$ cat config.mk
export PLATFORM = ihp-sg13g2
export DESIGN_NAME = left_normalizer
export DESIGN_NICKNAME = d
export VERILOG_FILES = /design/src/rtl/left_normalizer.sv
export SDC_FILE = /design/constraint.sdc
export NUM_CORES = 1
export LEC_CHECK = 0
export BUFFER_PORTS_ARGS = -buffer_cell sg13g2_buf_2
export CAP_MARGIN = 20
export CORE_AREA = 24 24 173 176
export CTS_CLUSTER_SIZE = 5
export DETAILED_ROUTE_END_ITERATION = 16
export DIE_AREA = 0 0 197 200
export GPL_TIMING_DRIVEN = 0
export PLACE_DENSITY = 0.69
export SYNTH_ARGS = -nofsm -noshare
export SYNTH_HDL_FRONTEND = slang
export SYNTH_SLANG_ARGS = --single-unit
$ cat constraint.sdc
create_clock -name clk -period 1.9 [get_ports clk]
set_input_delay 0.38 -clock clk [delete_from_list [all_inputs] [get_ports clk]]
set_output_delay 0.38 -clock clk [all_outputs]
set_load 0.1 [all_outputs]
$ cat src/rtl/left_normalizer.sv
// Post-add normalize and round stage of the FP adder.
// It cancels leading zeros one bit per cycle, or takes a single right shift on
// carry-out, and then rounds to nearest-even.
module left_normalizer #(
    parameter int n   = 23,
    parameter int exp = 8
) (
    input  logic           clk,
    input  logic           rst,
    input  logic           in_valid,
    output logic           in_ready,
    input  logic [n+1:0]   in_mant,
    input  logic [exp-1:0] in_exp,
    input  logic           in_sign,
    input  logic           in_r,
    input  logic           in_s,
    output logic           out_valid,
    input  logic           out_ready,
    output logic [n-1:0]   out_mant,
    output logic [exp-1:0] out_exp,
    output logic           out_sign,
    output logic           out_zero,
    output logic           out_overflow,
    output logic [2:0]     fsm_state
);

    // Handshake: a transfer happens on a rising edge where valid && ready;
    // valid never waits on ready, and payload holds while valid && !ready.
    typedef enum logic [2:0] {IDLE, CHECK, SHIFT, ROUND, DONE} state_t;

    localparam logic [exp:0] E_ONE = {{exp{1'b0}}, 1'b1};
    localparam logic [exp:0] E_MAX = {1'b0, {exp{1'b1}}};

    state_t       state;
    logic [n+1:0] m;
    logic         r;
    logic         s;
    logic [exp:0] e;

    logic         inc;
    logic [n+1:0] sum;
    logic [n+1:0] m_rnd;
    logic [exp:0] e_rnd;
    logic         ovf;

    // Round-to-nearest-even, then fix up a round carry or a subnormal
    // that has been promoted to a normal number.
    always_comb begin
        inc   = r & (s | m[0]);
        sum   = m + {{(n+1){1'b0}}, inc};
        m_rnd = sum;
        e_rnd = e;
        if (sum[n+1]) begin
            m_rnd = sum >> 1;
            e_rnd = e + E_ONE;
        end else if (e == '0 && sum[n]) begin
            e_rnd = E_ONE;
        end
        ovf = (e_rnd >= E_MAX);
    end

    assign in_ready  = (state == IDLE) && !rst;
    assign fsm_state = state;

    always_ff @(posedge clk) begin
        if (rst) begin
            state        <= IDLE;
            m            <= '0;
            r            <= 1'b0;
            s            <= 1'b0;
            e            <= '0;
            out_valid    <= 1'b0;
            out_mant     <= '0;
            out_exp      <= '0;
            out_sign     <= 1'b0;
            out_zero     <= 1'b0;
            out_overflow <= 1'b0;
        end else begin
            case (state)
                IDLE: begin
                    if (in_valid) begin
                        m        <= in_mant;
                        r        <= in_r;
                        s        <= in_s;
                        e        <= (in_exp == '0) ? E_ONE : {1'b0, in_exp};
                        out_sign <= in_sign;
                        state    <= CHECK;
                    end
                end
                CHECK: begin
                    if (m == '0 && !r) begin
                        e            <= '0;
                        s            <= 1'b0;
                        out_mant     <= '0;
                        out_exp      <= '0;
                        out_zero     <= 1'b1;
                        out_overflow <= 1'b0;
                        out_valid    <= 1'b1;
                        state        <= DONE;
                    end else if (m[n+1]) begin
                        m     <= m >> 1;
                        r     <= m[0];
                        s     <= s | r;
                        e     <= e + E_ONE;
                        state <= ROUND;
                    end else if (m[n]) begin
                        state <= ROUND;
                    end else begin
                        state <= SHIFT;
                    end
                end
                SHIFT: begin
                    // Exponent floor reached: stop here and leave it subnormal.
                    if (e == E_ONE) begin
                        e     <= '0;
                        state <= ROUND;
                    end else begin
                        m <= {m[n:0], r};
                        r <= 1'b0;
                        e <= e - E_ONE;
                        if (m[n-1]) state <= ROUND;
                    end
                end
                ROUND: begin
                    m         <= m_rnd;
                    e         <= e_rnd;
                    out_valid <= 1'b1;
                    out_zero  <= 1'b0;
                    if (ovf) begin
                        out_exp      <= '1;
                        out_mant     <= '0;
                        out_overflow <= 1'b1;
                    end else begin
                        out_exp      <= e_rnd[exp-1:0];
                        out_mant     <= m_rnd[n-1:0];
                        out_overflow <= 1'b0;
                    end
                    state <= DONE;
                end
                DONE: begin
                    if (out_ready) begin
                        out_valid <= 1'b0;
                        state     <= IDLE;
                    end
                end
                default: state <= IDLE;
            endcase
        end
    end

endmodule

# Word-level counts from Yosys, hierarchy flattened
# Index checks and enable logic that the tools add are counted.
# op_classes
n_addsub	3
multipliers	0
div	0
order_cmp	1
eq_ne	13
n_shift	0
n_mux	44
bitwise_logic	3
reduce_logical	23
# op_table
op	n
case mux 25 bit (4 select lines)	1
2-to-1 mux 25 bit	3
2-to-1 mux 9 bit	6
2-to-1 mux 24 bit	2
2-to-1 mux 23 bit	2
case mux 23 bit (2 select lines)	1
case mux 9 bit (4 select lines)	1
adder 25 x 1 -> 25 bit	1
logical NOT 25 bit	1
2-to-1 mux 8 bit	3
case mux 8 bit (2 select lines)	1
2-to-1 mux 3 bit	5
case mux 3 bit (5 select lines)	1
2-to-1 mux 1 bit	13
!= test 2 bit (second input constant)	6
AND reduction 3 bit	4
AND reduction 5 bit	2
adder 9 x 1 -> 9 bit (second input constant)	1
equality test 9 x 1 -> 1 bit (second input constant)	1
greater-or-equal comparator 9 x 8 -> 1 bit (second input constant)	1
logical NOT 9 bit	1
subtractor 9 x 1 -> 9 bit (second input constant)	1
logical NOT 8 bit	1
equality test 3 x 2 -> 1 bit (second input constant)	2
other kinds (15)	26
# totals
register_bits	74
latch_bits	0
ramBits	0
mem_bits_ro	0
in_bits	40
out_inout_bits	39
elab_cells	99
memories	0

# Logic depth before layout (Yosys ltp)
# Gate-level depths: netlist of run 1.
# depth
ltp_word	9
mapped_depth	13

# Worst setup path after synthesis of run 1
# Ideal clock, no wire load.
# synth_timing
kind	register -> output
from	reg state[2], in the netlist fsm_state[2]
to	out in_ready
arrival_ns	1.975
t_required_ns	1.520
path_slack_ns	-0.455
path_stages_with_launch	6
n_path_buf	3
path_cell_list	dfrbpq_1 buf_1 buf_1 buf_1 or2_1 nor3_1
# synth_via
elab_chain_len	2
# synth_lines
element	line_no	source
start: declaration	34	state_t state;
start signal: assignment	67	state <= IDLE;
start signal: assignment	87	state <= CHECK;
start signal: assignment	99	state <= DONE;
logical NOT 3 bit	62	assign in_ready = (state == IDLE) && !rst;
logical AND 1 bit	62	
end: declaration	11	output logic in_ready,
# No other way between the ends.

# Worst setup path after layout of run 1
# layout_timing
from	reg m[7]
to	reg out_mant[3]
# layout_via
elab_chain_len	7
word_cells_on_any_way	12
classes_between	add/sub (1); order compare (1); eq/ne (1); mux (5); reduce/logical (4)
# layout_lines
element	line_no	source
start: declaration	35	logic [n+1:0] m;
start signal: assignment	82	m <= in_mant;
start signal: assignment	101	m <= m >> 1;
start signal: assignment	118	m <= {m[n:0], r};
adder 25 x 1 -> 25 bit	50	sum = m + {{(n+1){1'b0}}, inc};
logical AND 1 bit	56	end else if (e == '0 && sum[n]) begin
2-to-1 mux 9 bit	56	
2-to-1 mux 9 bit	53	if (sum[n+1]) begin
greater-or-equal comparator 9 x 8 -> 1 bit	59	ovf = (e_rnd >= E_MAX);
2-to-1 mux 23 bit	129	if (ovf) begin
case mux 23 bit (2 select lines)	79	case (state)
end signal: assignment	135	out_mant <= m_rnd[n-1:0];
end: declaration	19	output logic [n-1:0] out_mant,
# Parallel ways exist; a longest one is shown, timed or not.
# A chain may end at the register's enable or synchronous reset.

==> results of run 1 <==
-- cells by family after synthesis --
family                 after synthesis
AO/OA/AOI/OAI                      255
other                                1
AND/OR/NAND/NOR                    348
flip-flops                          74
XOR/XNOR                             8
multiplexers                         6
buffers and inverters              123
-- power groups by stage --
stage / clock network [uW] / logic, uW / registers [uW]
after global routing: 2000 / 3420 / 2600
final: 1910 / 3210 / 2590
after global placement: 0 / 2490 / 2560
after detailed placement: 0 / 2650 / 2570
after floorplan: 0 / 1730 / 2670
after CTS: 1930 / 2870 / 2560
-- layout make-up --
class	count	area share, %
multi-input cells	617	40.63
repair buffers	254	18.27
plain buffers	81	6.806
inverters	28	1.022
clock inverters	6	0.2164
clock buffers	26	5.399
flip-flops and latches	74	24.10
tie cells	74	3.559
-- sequential cells by signal (all words and copies together) (netlist names) --
register,flops
m,25
out_mant,23
e,9
out_exp,8
fsm_state,3
out_overflow,1
out_sign,1
out_valid,1
out_zero,1
r,1
s,1
-- final timing paths --
path	start	end	slack, ps	cells past startpoint
setup / recovery	m[7]	out_mant[3]	-70	13
hold / removal	out_mant[14]	out_mant[14]	280	2
setup reg to reg	m[7]	out_mant[3]	-70	13
hold reg to reg	out_mant[14]	out_mant[14]	280	2
-- placed cells by master, fill, tap and decap left out, drive strengths merged, types with 2 or more instances in the layout --
cell type / count
inv: 34
tiehi: 74
nand3b: 7
a221oi: 41
or2: 11
nor2: 73
or4: 2
nor4: 17
buf: 361
dfrbpq: 74
a21o: 15
and3: 8
nand3: 34
nor3: 21
and2: 13
and4: 6
nand2: 101
nor2b: 12
a22oi: 30
or3: 5
o21ai: 97
xnor2: 7
nand2b: 19
a21oi: 72
nand4: 19
mux2: 6
-- what timing repair did --
action | in CTS | in global routing
pin swaps | 40 | 72
setup buffers | 59 | 61
endpoints found under the setup margin | 66 | 68
gates resized for setup | 92 | 82
-- per-stage QoR --
step | std cells | area [sq um] | worst slack (ps) | hold slack, ps
global route | 1160 | 15090 | -176.6 | 283.7
detailed placement | 1028 | 12540 | -593.3 | 276.1
floorplan | 888 | 11380 | 79.66 | 294.9
finish | 1160 | 15090 | -73.19 | 280.2
global placement | 966 | 12090 | -138.1 | 271.6
CTS | 1114 | 14230 | -10.22 | 277.8
-- worst max-delay path, stage by stage (launching register included) --
cell      delay, ps
dfrbpq_1        210
buf_8           100
nand3_1         110
or4_1           260
buf_8           110
buf_16           70
buf_16           70
o21ai_1         170
a21o_1          170
nand3_1          90
a21o_2          210
buf_16          110
buf_16           80
o21ai_1          80
-- per-layer routing --
layer	share of wire [%]	wire length, microns	track usage [%]	vias up
Metal1	-	-	-	3559
Metal2	45	15620	27.17	3401
Metal3	43	14870	17.80	538
Metal4	12	4018	1.117	33
Metal5	0.70	243	0.07081	-
==> impl_metrics.sql, run 1 <==
INSERT INTO impl_metrics (metric_group, metric, value, unit) VALUES
('clock_tree', 'cts.reportedPaths.clkPinSlew', '30', 'ps'),
('sta', 'final.setup_skew', '6.373', 'ps'),
('cells_and_area', 'area_delta_synth_final', '39.18', '%'),
('run_status', 'violations', 'fanout limit, setup timing', ''),
('synth', 'syn_inst', '815', ''),
('cells_and_area', 'final_layout_size_suffix_gt1_share', '20.86', '%'),
('floorplanning', 'fp.coreArea', '0.02194', 'sq mm'),
('route', 'drcViolationCount', '0', ''),
('synth', 'post_synthesis_compound_gate_area_fraction', '24.41', '%'),
('clock_tree', 'post_cts_hold_buffer_count', '0', ''),
('sta', 'setup_tns', '-1263', 'ps'),
('synth', 'ys_types', '37', ''),
('placed_design', 'place_congestion', '0.5098', ''),
('sta', 'worstMarginPinSlew', '371.7', 'ps'),
('sta', 'final.period_utilization', '103.9', '%'),
('cells_and_area', 'ff_latch_area', '0.003636', 'sq mm'),
('setup_path', 'worst_ep_required_time', '2070', 'ps'),
('setup_path', 'critPathArrivalTime', '2140', 'ps'),
('global_routing', 'grt_pass1_vias', '6941', ''),
('floorplanning', 'height_of_the_die', '200', 'microns'),
('pwr', 'power_frac_seq', '33.6', '%'),
('sta', 'finalHoldViolations', '0', ''),
('route', 'post_drt_via_cell_ratio', '6.492', ''),
('setup_path', 'critPathCaptureType', 'flip-flop', ''),
('floorplanning', 'tap_cells', '0', ''),
('synth', 'synth.area.mux_share', '1.004', '%'),
('sta', 'period_minus_slack', '1973', 'ps'),
('global_routing', 'grt_antenna_before_repair', '0', ''),
('placed_design', 'detailed_place_hpwl', '25.61', 'mm'),
('pwr', 'power_frac_comb', '41.6', '%'),
('clock_tree', 'clock_network_latency_to_the_later_pin_of_the_worst_skew_pair', '300', 'ps'),
('synth', 'yosysTopAreaCellShare', '33.44', '%'),
('clock_tree', 'numClockSinks', '74', ''),
('sta', 'setup_ws_post_layout', '-73.19', 'ps'),
('cells_and_area', 'num_antenna_cells', '0', ''),
('floorplanning', 'placementRows', '39', ''),
('clock_tree', 'maximum_level_of_the_cts_h_tree', '4', ''),
('clock_tree', 'cts_root_buffer', 'buf_8', ''),
('setup_path', 'cp_max_fo', '8', ''),
('cells_and_area', 'final_core_density', '68.78', '%'),
('pwr', 'netSwitchingFraction', '33.70', '%'),
('synth', 'syn_area', '0.01084', 'sq mm'),
('cells_and_area', 'finalNetCount', '1187', ''),
('pwr', 'p_switching', '2596', 'uW'),
('synth', 'synth_top_cells_by_area', 'dfrbpq_1 33%, o21ai_1 8.1%, nand2_1 6.6%', ''),
('run_status', 'status', 'finished, violations left', ''),
('sta', 'max_fanout_violation_count', '1', ''),
('synth', 'post-synth-top-count-cell', 'nand2_1', ''),
('synth', 'ys_top_cells_by_count', '99 x nand2_1, 97 x o21ai_1, 74 x dfrbpq_1', ''),
('synth', 'postSynthRegisterBits', '74', ''),
('global_routing', 'grt_start_max_net_pins', '17', ''),
('setup_path', 'setup_cp_type', 'reg -> reg', ''),
('synth', 'dominant_combinational_cell_family_by_area_after_synthesis', 'simple AND/OR/NAND/NOR gates', ''),
('floorplanning', 'fp.dieArea', '0.03940', 'sq mm'),
('global_routing', 'grt-ovfl-total', '0', ''),
('global_routing', 'global_route.usage.total', '11.24', '%'),
('pwr', 'power.density', '510.6', 'mW/mm^2'),
('worst_hold_path', 'min-delay-path-class', 'reg -> reg', ''),
('synth', 'postSynthAreaPerCell', '13.30', 'sq um'),
('pwr', 'power.leakage', '0.5308', 'uW'),
('synth', 'ys.flop_type', 'dfrbpq_1', ''),
('setup_path', 'worstSetupStartpointType', 'flip-flop', ''),
('sta', 'timing.max_slew.rel_slack', '85.18', '%'),
('sta', 'setup_viol', '29', ''),
('route', 'vias', '7531', ''),
('clock_tree', 'cts_buffers', '17', ''),
('pwr', 'max-vdd-ir-drop', '12.70', 'mV'),
('global_routing', 'wire_length_of_the_first_global_routing_pass', '49.26', 'mm'),
('synth', 'yosysSeqAreaShare', '33.44', '%'),
('synth', 'post_synthesis_share_of_cell_area_spent_on_xor_and_xnor_gates', '1.071', '%'),
('route', 'routedWlPerCell', '29.95', 'microns');
Power figures use the tool's default switching activity.
==> run 2: changes to the inputs <==
- CORE_AREA: 24 24 173 176 -> 24 24 160 163
- DIE_AREA: 0 0 197 200 -> 0 0 184 187
- PLACE_DENSITY: 0.69 -> 0.81
==> impl_metrics.sql, run 2 (synthesis results as in run 1) <==
INSERT INTO impl_metrics (metric_group, metric, value, unit) VALUES
('run_status', 'status', 'finished, violations left', ''),
('run_status', 'violations', 'fanout limit, setup timing', ''),
('pwr', 'p_int', '4482', 'uW'),
('pwr', 'power_frac_comb', '46.6', '%'),
('pwr', 'p_switching', '2581', 'uW'),
('setup_path', 'reg2reg_setup_slack', '-60', 'ps'),
('setup_path', 'rr_worst_depth', '12', ''),
('setup_path', 'worst_ep_required_time', '2130', 'ps'),
('route', 'total_wirelength_of_the_detailed_routed_design', '36.18', 'mm'),
('pwr', 'power.leakage', '0.3649', 'uW'),
('route', 'drt-pass1-iter-count', '7', ''),
('global_routing', 'gr-max-usage-layer', 'Metal2', ''),
('clock_tree', 'cts_root_buffer', 'buf_4', ''),
('setup_path', 'critPathCaptureType', 'flip-flop', ''),
('setup_path', 'critical_path.slowest_cell', 'and4_2', ''),
('setup_path', 'timing.critical_path.from', 'r', ''),
('route', 'routedWlPerCell', '31.74', 'microns'),
('floorplanning', 'start_util', '58.65', '%'),
('global_routing', 'global_route_metal3_usage', '19.72', '%'),
('setup_path', 'setup_cp_type', 'reg -> reg', ''),
('cells_and_area', 'area_delta_synth_final', '33.16', '%'),
('global_routing', 'wire_length_of_the_first_global_routing_pass', '50.14', 'mm'),
('setup_path', 'critPathArrivalTime', '2190', 'ps'),
('pwr', 'p_clk_share', '16.8', '%'),
('floorplanning', 'tap_cells', '0', ''),
('pwr', 'power.density', '489.3', 'mW/mm^2'),
('sta', 'setup_ws_post_layout', '-62.78', 'ps'),
('cells_and_area', 'layout_top_registers', 'm (25), out_mant (23), e (9)', ''),
('pwr', 'netSwitchingFraction', '36.54', '%'),
('cells_and_area', 'layout_common_cells', '148 x buf_1, 122 x buf_2, 97 x o21ai_1', ''),
('global_routing', 'grt-ovfl-total', '0', ''),
('cells_and_area', 'mostFrequentLayoutCell', 'buf_1', ''),
('sta', 'final.setup_skew', '10.98', 'ps'),
('clock_tree', 'numClockSinks', '74', ''),
('global_routing', 'grt_pass1_vias', '7138', ''),
('sta', 'setup_viol', '20', ''),
('pwr', 'max-vdd-ir-drop', '12.67', 'mV'),
('placed_design', 'pre_cts_slack', '-516.8', 'ps'),
('worst_hold_path', 'min-delay-path-class', 'in -> reg', ''),
('clock_tree', 'cts_buffers', '17', ''),
('cells_and_area', 'max_ffs_per_register', '25', ''),
('setup_path', 'worstSetupStartpointType', 'flip-flop', ''),
('clock_tree', 'post_cts_hold_buffer_count', '0', ''),
('route', 'detail-route-antenna-nets', '0', ''),
('route', 'drcViolationCount', '0', ''),
('route', 'vias', '7834', ''),
('floorplanning', 'dieWidth', '184', 'microns'),
('sta', 'rsz_0062_raised_after_global_routing', 'true', ''),
('clock_tree', 'clock_tree.buffer_depth', '2', ''),
('floorplanning', 'height_of_the_die', '187', 'microns'),
('cells_and_area', 'finalNetCount', '1167', ''),
('global_routing', 'global_route.usage.total', '13.10', '%'),
('clock_tree', 'cts.reportedPaths.clkPinSlew', '40', 'ps'),
('sta', 'max_fanout_violation_count', '1', ''),
('global_routing', 'grt_antenna_before_repair', '0', ''),
('sta', 'finalHoldViolations', '0', ''),
('clock_tree', 'clock_network_latency_to_the_later_pin_of_the_worst_skew_pair', '350', 'ps'),
('setup_path', 'crit_chain', 'buf_8, nand3_1, buf_4, or4_1, buf_8, or3_1, a221oi_1, and4_2, a21o_2, buf_16, buf_16, o21ai_1', ''),
('clock_tree', 'maximum_level_of_the_cts_h_tree', '4', ''),
('worst_hold_path', 'holdCritStartpoint', 'out_ready', ''),
('route', 'drt_iter0_drc', '1003', ''),
('sta', 'period_minus_slack', '1963', 'ps'),
('floorplanning', 'ios', '79', ''),
('cells_and_area', 'num_antenna_cells', '0', ''),
('sta', 'final-max-slew-violation-count', '0', ''),
('floorplanning', 'fp.dieArea', '0.03441', 'sq mm'),
('sta', 'hold_slack', '248.2', 'ps'),
('global_routing', 'gr-usage-metal4', '3.576', '%'),
('setup_path', 'critPathMaxStageDelay', '250', 'ps'),
('pwr', 'power_frac_seq', '36.6', '%'),
('cells_and_area', 'final_layout_size_suffix_gt1_share', '21.84', '%'),
('global_routing', 'grt_start_max_net_pins', '17', ''),
('clock_tree', 'clock_tree_from_tritoncts', 'done', ''),
('route', 'post_drt_via_cell_ratio', '6.872', ''),
('sta', 'timing.max_slew.rel_slack', '84.09', '%'),
('placed_design', 'port_buffers', '78', ''),
('global_routing', 'grt.metal2_usage', '30.81', '%'),
('worst_hold_path', 'min_delay_path_depth', '3', ''),
('floorplanning', 'fp.coreArea', '0.01849', 'sq mm'),
('setup_path', 'reg2reg_from', 'r', ''),
('sta', 'max_freq', '509.5', 'MHz'),
('placed_design', 'place_congestion', '0.5249', ''),
('placed_design', 'detailed_place_hpwl', '25.14', 'mm'),
('cells_and_area', 'registers.top_by_ff_count', 'm', ''),
('floorplanning', 'placementRows', '36', ''),
('setup_path', 'cp_max_fo', '8', ''),
('sta', 'worstMarginPinSlew', '399.0', 'ps'),
('setup_path', 'critical_path.reg2reg.endpoint', 'out_mant[20]', ''),
('worst_hold_path', 'min_to', 'fsm_state[2]', ''),
('sta', 'final.period_utilization', '103.3', '%'),
('flow_run', 'cap_violations', '0', '');
[run 2: changes by cell type in the layout (fill, tap and decap cells not counted), moves of 2 or more]
| cell | delta |
|---|---|
| a21oi_1 | -4 |
| a21oi_2 | +4 |
| and4_1 | -2 |
| and4_2 | +2 |
| buf_1 | -19 |
| buf_16 | -21 |
| buf_2 | +5 |
| buf_8 | +16 |
| dfrbpq_1 | -3 |
| dfrbpq_2 | +3 |
[run 2: area by class of cell]
type / instances / area (sq um)
Clock buffer: 26 / 457.2
Buffer: 85 / 1081
Multi-Input combinational cell: 617 / 6154
Clock inverter: 6 / 32.66
Fill cell: 790 / 4050
Timing Repair Buffer: 230 / 2377
Sequential cell: 74 / 3642
Tie cell: 74 / 537.1
Inverter: 28 / 154.2
[run 2: metal layers]
metal	wire length (microns)	part of all wire (%)	vias up
Metal5	468	1.3	-
Metal4	6482	18	77
Metal3	14570	40	806
Metal2	14650	41	3436
Metal1	-	-	3515
[run 2: power by group through the flow]
stage          sequential (uW)  combinational [uW]  clock (uW)
2_1_floorplan             2670                1730           0
3_3_place_gp              2560                2450           0
3_5_place_dp              2570                2630           0
4_1_cts                   2550                2840        1190
5_1_grt                   2600                3480        1260
6_report                  2580                3290        1190
[run 2: metrics by stage]
stage | utilization, % | TNS (ps) | total power [uW] | cells | area [sq um]
finish | 78.09 | -912.4 | 7064 | 1140 | 14440
global route | 78.09 | -3143 | 7341 | 1140 | 14440
CTS | 74.74 | -53.72 | 6578 | 1112 | 13820
detailed placement | 67.82 | -20470 | 5203 | 1028 | 12540
global placement | 65.39 | -43.95 | 5009 | 966 | 12090
floorplan | - | 0 | 4393 | 888 | 11380
[run 2: what timing repair did]
action / 4_1_cts / 5_1_grt
setup endpoints to repair: 67 / 68
resized for setup: 94 / 85
endpoints found under the hold margin: 0 / 0
setup buffers: 57 / 40
pin swaps: 36 / 61
[run 2: worst max-delay path by stage]
stage              endpoint  cells past startpoint  slack [ps]
4_1_cts        out_mant[20]                     15         -10
2_1_floorplan      in_ready                      5          80
3_3_place_gp   out_mant[16]                      8         -20
3_5_place_dp   out_mant[20]                     15        -520
5_1_grt               m[24]                     17        -190
6_report       out_mant[20]                     12         -60
[run 2: worst max-delay path, delay by kind of cell, from the launching register on]
kind | cells | cell delay [ps]
and+or+nand+nor | 4 | 730
buffers and inverters | 5 | 460
DFF | 1 | 190
AOI/OAI and AO/OA | 3 | 460
==> run 3: changes to the inputs <==
- ABC_AREA: not set -> 1
- CORE_AREA: 24 24 160 163 -> 24 24 151 154
- DIE_AREA: 0 0 184 187 -> 0 0 175 178
- PLACE_DENSITY: 0.81 -> 0.82
==> impl_metrics.sql, run 3 <==
INSERT INTO impl_metrics (metric_group, metric, value, unit) VALUES
('sta', 'rsz_0062_raised_after_global_routing', 'true', ''),
('setup_path', 'worst_ep_required_time', '2100', 'ps'),
('setup_path', 'worstSetupStartpointType', 'flip-flop', ''),
('route', 'vias', '6404', ''),
('sta', 'max_fanout_violation_count', '1', ''),
('pwr', 'p_switching', '3533', 'uW'),
('sta', 'max_freq', '329.1', 'MHz'),
('synth', 'post-synth-top-count-cell', 'nand2_1', ''),
('setup_path', 'critical_path.n_buffers_inverters', '9', ''),
('pwr', 'power.density', '674.6', 'mW/mm^2'),
('worst_hold_path', 'min_delay_path_depth', '3', ''),
('sta', 'setup_viol', '67', ''),
('synth', 'synth_warnings', '1', ''),
('route', 'drcViolationCount', '0', ''),
('floorplanning', 'fp.dieArea', '0.03115', 'sq mm'),
('synth', 'yosysSeqAreaShare', '39.03', '%'),
('cells_and_area', 'final_layout_size_suffix_gt1_share', '21.60', '%'),
('floorplanning', 'tap_cells', '0', ''),
('synth', 'synth_top_cells_by_area', 'dfrbpq_1 39%, nand2_1 9.1%, a221oi_1 6.1%', ''),
('floorplanning', 'ios', '79', ''),
('run_status', 'status', 'finished, violations left', ''),
('synth', 'syn_inst', '702', ''),
('floorplanning', 'fp.coreArea', '0.01581', 'sq mm'),
('run_status', 'violations', 'fanout limit, setup timing', ''),
('route', 'drt_iter0_drc', '863', ''),
('synth', 'ys.flop_type', 'dfrbpq_1', ''),
('clock_tree', 'clock_tree_from_tritoncts', 'done', ''),
('setup_path', 'cp_max_fo', '8', ''),
('sta', 'finalHoldViolations', '0', ''),
('route', 'drt-pass1-iter-count', '5', ''),
('placed_design', 'pre_cts_slack', '-1942', 'ps'),
('clock_tree', 'maximum_level_of_the_cts_h_tree', '4', ''),
('sta', 'final-max-slew-violation-count', '0', ''),
('floorplanning', 'placementRows', '33', ''),
('sta', 'final.period_utilization', '159.9', '%'),
('pwr', 'netSwitchingFraction', '41.78', '%'),
('sta', 'timing.max_slew.rel_slack', '87.53', '%'),
('synth', 'ys_types', '29', ''),
('cells_and_area', 'layout_common_cells', '126 x buf_1, 96 x buf_2, 92 x nand2_1', ''),
('route', 'post_drt_via_cell_ratio', '6.404', ''),
('pwr', 'power.leakage', '0.2956', 'uW'),
('clock_tree', 'cts_root_buffer', 'buf_4', ''),
('synth', 'postSynthRegisterBits', '74', ''),
('clock_tree', 'numClockSinks', '74', ''),
('cells_and_area', 'fillerInstances', '646', ''),
('global_routing', 'global_route.usage.total', '11.48', '%'),
('synth', 'postSynthAreaPerCell', '13.23', 'sq um'),
('pwr', 'max-vdd-ir-drop', '25.09', 'mV'),
('route', 'total_wirelength_of_the_detailed_routed_design', '27.45', 'mm'),
('setup_path', 'critical-path-top-cell-by-count', 'nand2_2', ''),
('pwr', 'p_int', '4923', 'uW'),
('floorplanning', 'dieWidth', '175', 'microns'),
('global_routing', 'grt-ovfl-total', '0', ''),
('floorplanning', 'start_util', '58.76', '%'),
('cells_and_area', 'mostFrequentLayoutCell', 'buf_1', ''),
('setup_path', 'timing.critical_path.depth', '27', ''),
('sta', 'setup_ws_post_layout', '-1138', 'ps'),
('floorplanning', 'height_of_the_die', '178', 'microns'),
('setup_path', 'rr_worst_depth', '27', ''),
('cells_and_area', 'num_antenna_cells', '0', ''),
('cells_and_area', 'max_ffs_per_register', '25', ''),
('placed_design', 'place_congestion', '0.5192', ''),
('clock_tree', 'clock_network_latency_to_the_later_pin_of_the_worst_skew_pair', '330', 'ps'),
('sta', 'hold_slack', '214.6', 'ps'),
('global_routing', 'grt_start_max_net_pins', '17', ''),
('pwr', 'power_frac_seq', '34.3', '%'),
('flow_run', 'cap_violations', '0', ''),
('sta', 'worstMarginPinSlew', '312.6', 'ps'),
('synth', 'ys_top_cells_by_count', '117 x nand2_1, 78 x inv_1, 74 x dfrbpq_1', ''),
('clock_tree', 'cts.reportedPaths.clkPinSlew', '40', 'ps'),
('synth', 'netlist.top_cell.by_area', 'dfrbpq_1', ''),
('pwr', 'power_frac_comb', '52.8', '%'),
('setup_path', 'cell_type_group_with_the_largest_total_delay_on_the_critical_path', 'simple AND/OR/NAND/NOR gates', ''),
('clock_tree', 'cts_buffers', '17', ''),
('setup_path', 'critPathMaxStageDelay', '210', 'ps'),
('pwr', 'p_clk_share', '12.9', '%'),
('route', 'detail-route-antenna-nets', '0', ''),
('setup_path', 'critPathArrivalTime', '3230', 'ps'),
('synth', 'yosysTopAreaCellShare', '39.03', '%'),
('clock_tree', 'clock_tree.buffer_depth', '2', ''),
('worst_hold_path', 'min-delay-path-class', 'in -> reg', ''),
('global_routing', 'grt_pass1_vias', '5956', ''),
('global_routing', 'wire_length_of_the_first_global_routing_pass', '40.90', 'mm'),
('cells_and_area', 'area_delta_synth_final', '34.97', '%'),
('route', 'routedWlPerCell', '27.45', 'microns'),
('cells_and_area', 'finalNetCount', '1036', ''),
('sta', 'period_minus_slack', '3038', 'ps'),
('setup_path', 'critical_path.slowest_cell', 'nand4_1', ''),
('synth', 'syn_area', '0.009288', 'sq mm'),
('placed_design', 'detailed_place_hpwl', '19.33', 'mm'),
('placed_design', 'port_buffers', '77', ''),
('sta', 'final.setup_skew', '4.239', 'ps'),
('global_routing', 'grt_antenna_before_repair', '0', ''),
('setup_path', 'setup_cp_type', 'reg -> reg', ''),
('setup_path', 'critPathCaptureType', 'flip-flop', ''),
('cells_and_area', 'layout_top_registers', 'm (25), out_mant (23), e (9)', ''),
('cells_and_area', 'registers.top_by_ff_count', 'm', '');
## run 3: repair_timing
item                       4_1_cts  5_1_grt
hold buffers                     0        0
pin swaps                       46       52
setup buffers                   78       28
gates resized for setup         69       31
setup endpoints to repair       69       69
## run 3: logic make-up (layout without fill, tap and decap cells)
| logic type | count (synthesis) | count (layout) | synth area share [%] |
|---|---|---|---|
| DFF | 74 | 74 | 39.03 |
| buffers and inverters | 127 | 352 | 9.241 |
| other | 1 | 74 | 0.07815 |
| AOI/OAI and AO/OA | 166 | 166 | 19.55 |
| and+or+nand+nor | 308 | 308 | 28.04 |
| xor gates and xnor gates | 26 | 26 | 4.064 |
## run 3: cell type report
type	count	area, sq um	share of cell area (%)
buffer	47	538.9	4.299
timing repair buffer	204	2058	16.41
sequential	74	3632	28.98
inverter	78	439.1	3.503
clock inverter	6	32.66	0.2605
multi-input combinational	500	4906	39.14
clock buffer	17	391.9	3.126
tie	74	537.1	4.284
## run 3: power groups by stage
stage	combinational, uW	sequential (uW)	clock (uW)
CTS	4070	2880	1100
global route	4760	2930	1160
global placement	3420	2880	0
finish	4460	2900	1090
floorplan	2220	3270	0
detailed placement	3700	2890	0
## run 3: path summary, 6_finish.rpt
path	startpoint	end	slack, ps
setup reg to reg	m[0]	out_mant[15]	-1140
hold reg to reg	out_zero	out_zero	300
setup / recovery	m[0]	out_mant[15]	-1140
hold / removal	in_sign	out_sign	210
## run 3: through the flow
step                      util (%)  TNS [ps]  instance area (sq um)  total power (uW)  cells
after floorplan                  -    -48260                   9872              5498    775
after global placement       66.87    -81870                  10570              6300    852
after detailed placement     68.89   -112470                  10890              6586    896
after CTS                    77.44    -55840                  12240              8059    985
after global routing         79.30    -73580                  12540              8854   1000
final                        79.30    -65240                  12540              8456   1000
## run 3: worst register-to-register path, delay by kind of cell (launching register included)
family,cells,stage delay [ps]
compound gates,1,110
buf+inv,9,820
flops,1,200
simple gates,17,1800
## run 3: routing by layer
layer / global-route usage [%] / vias to the layer above / wire, microns
Metal2: 30.61 / 2853 / 13190
Metal3: 15.23 / 556 / 10140
Metal1: - / 2980 / -
Metal4: 2.260 / 15 / 4018
Metal5: 0 / - / 103
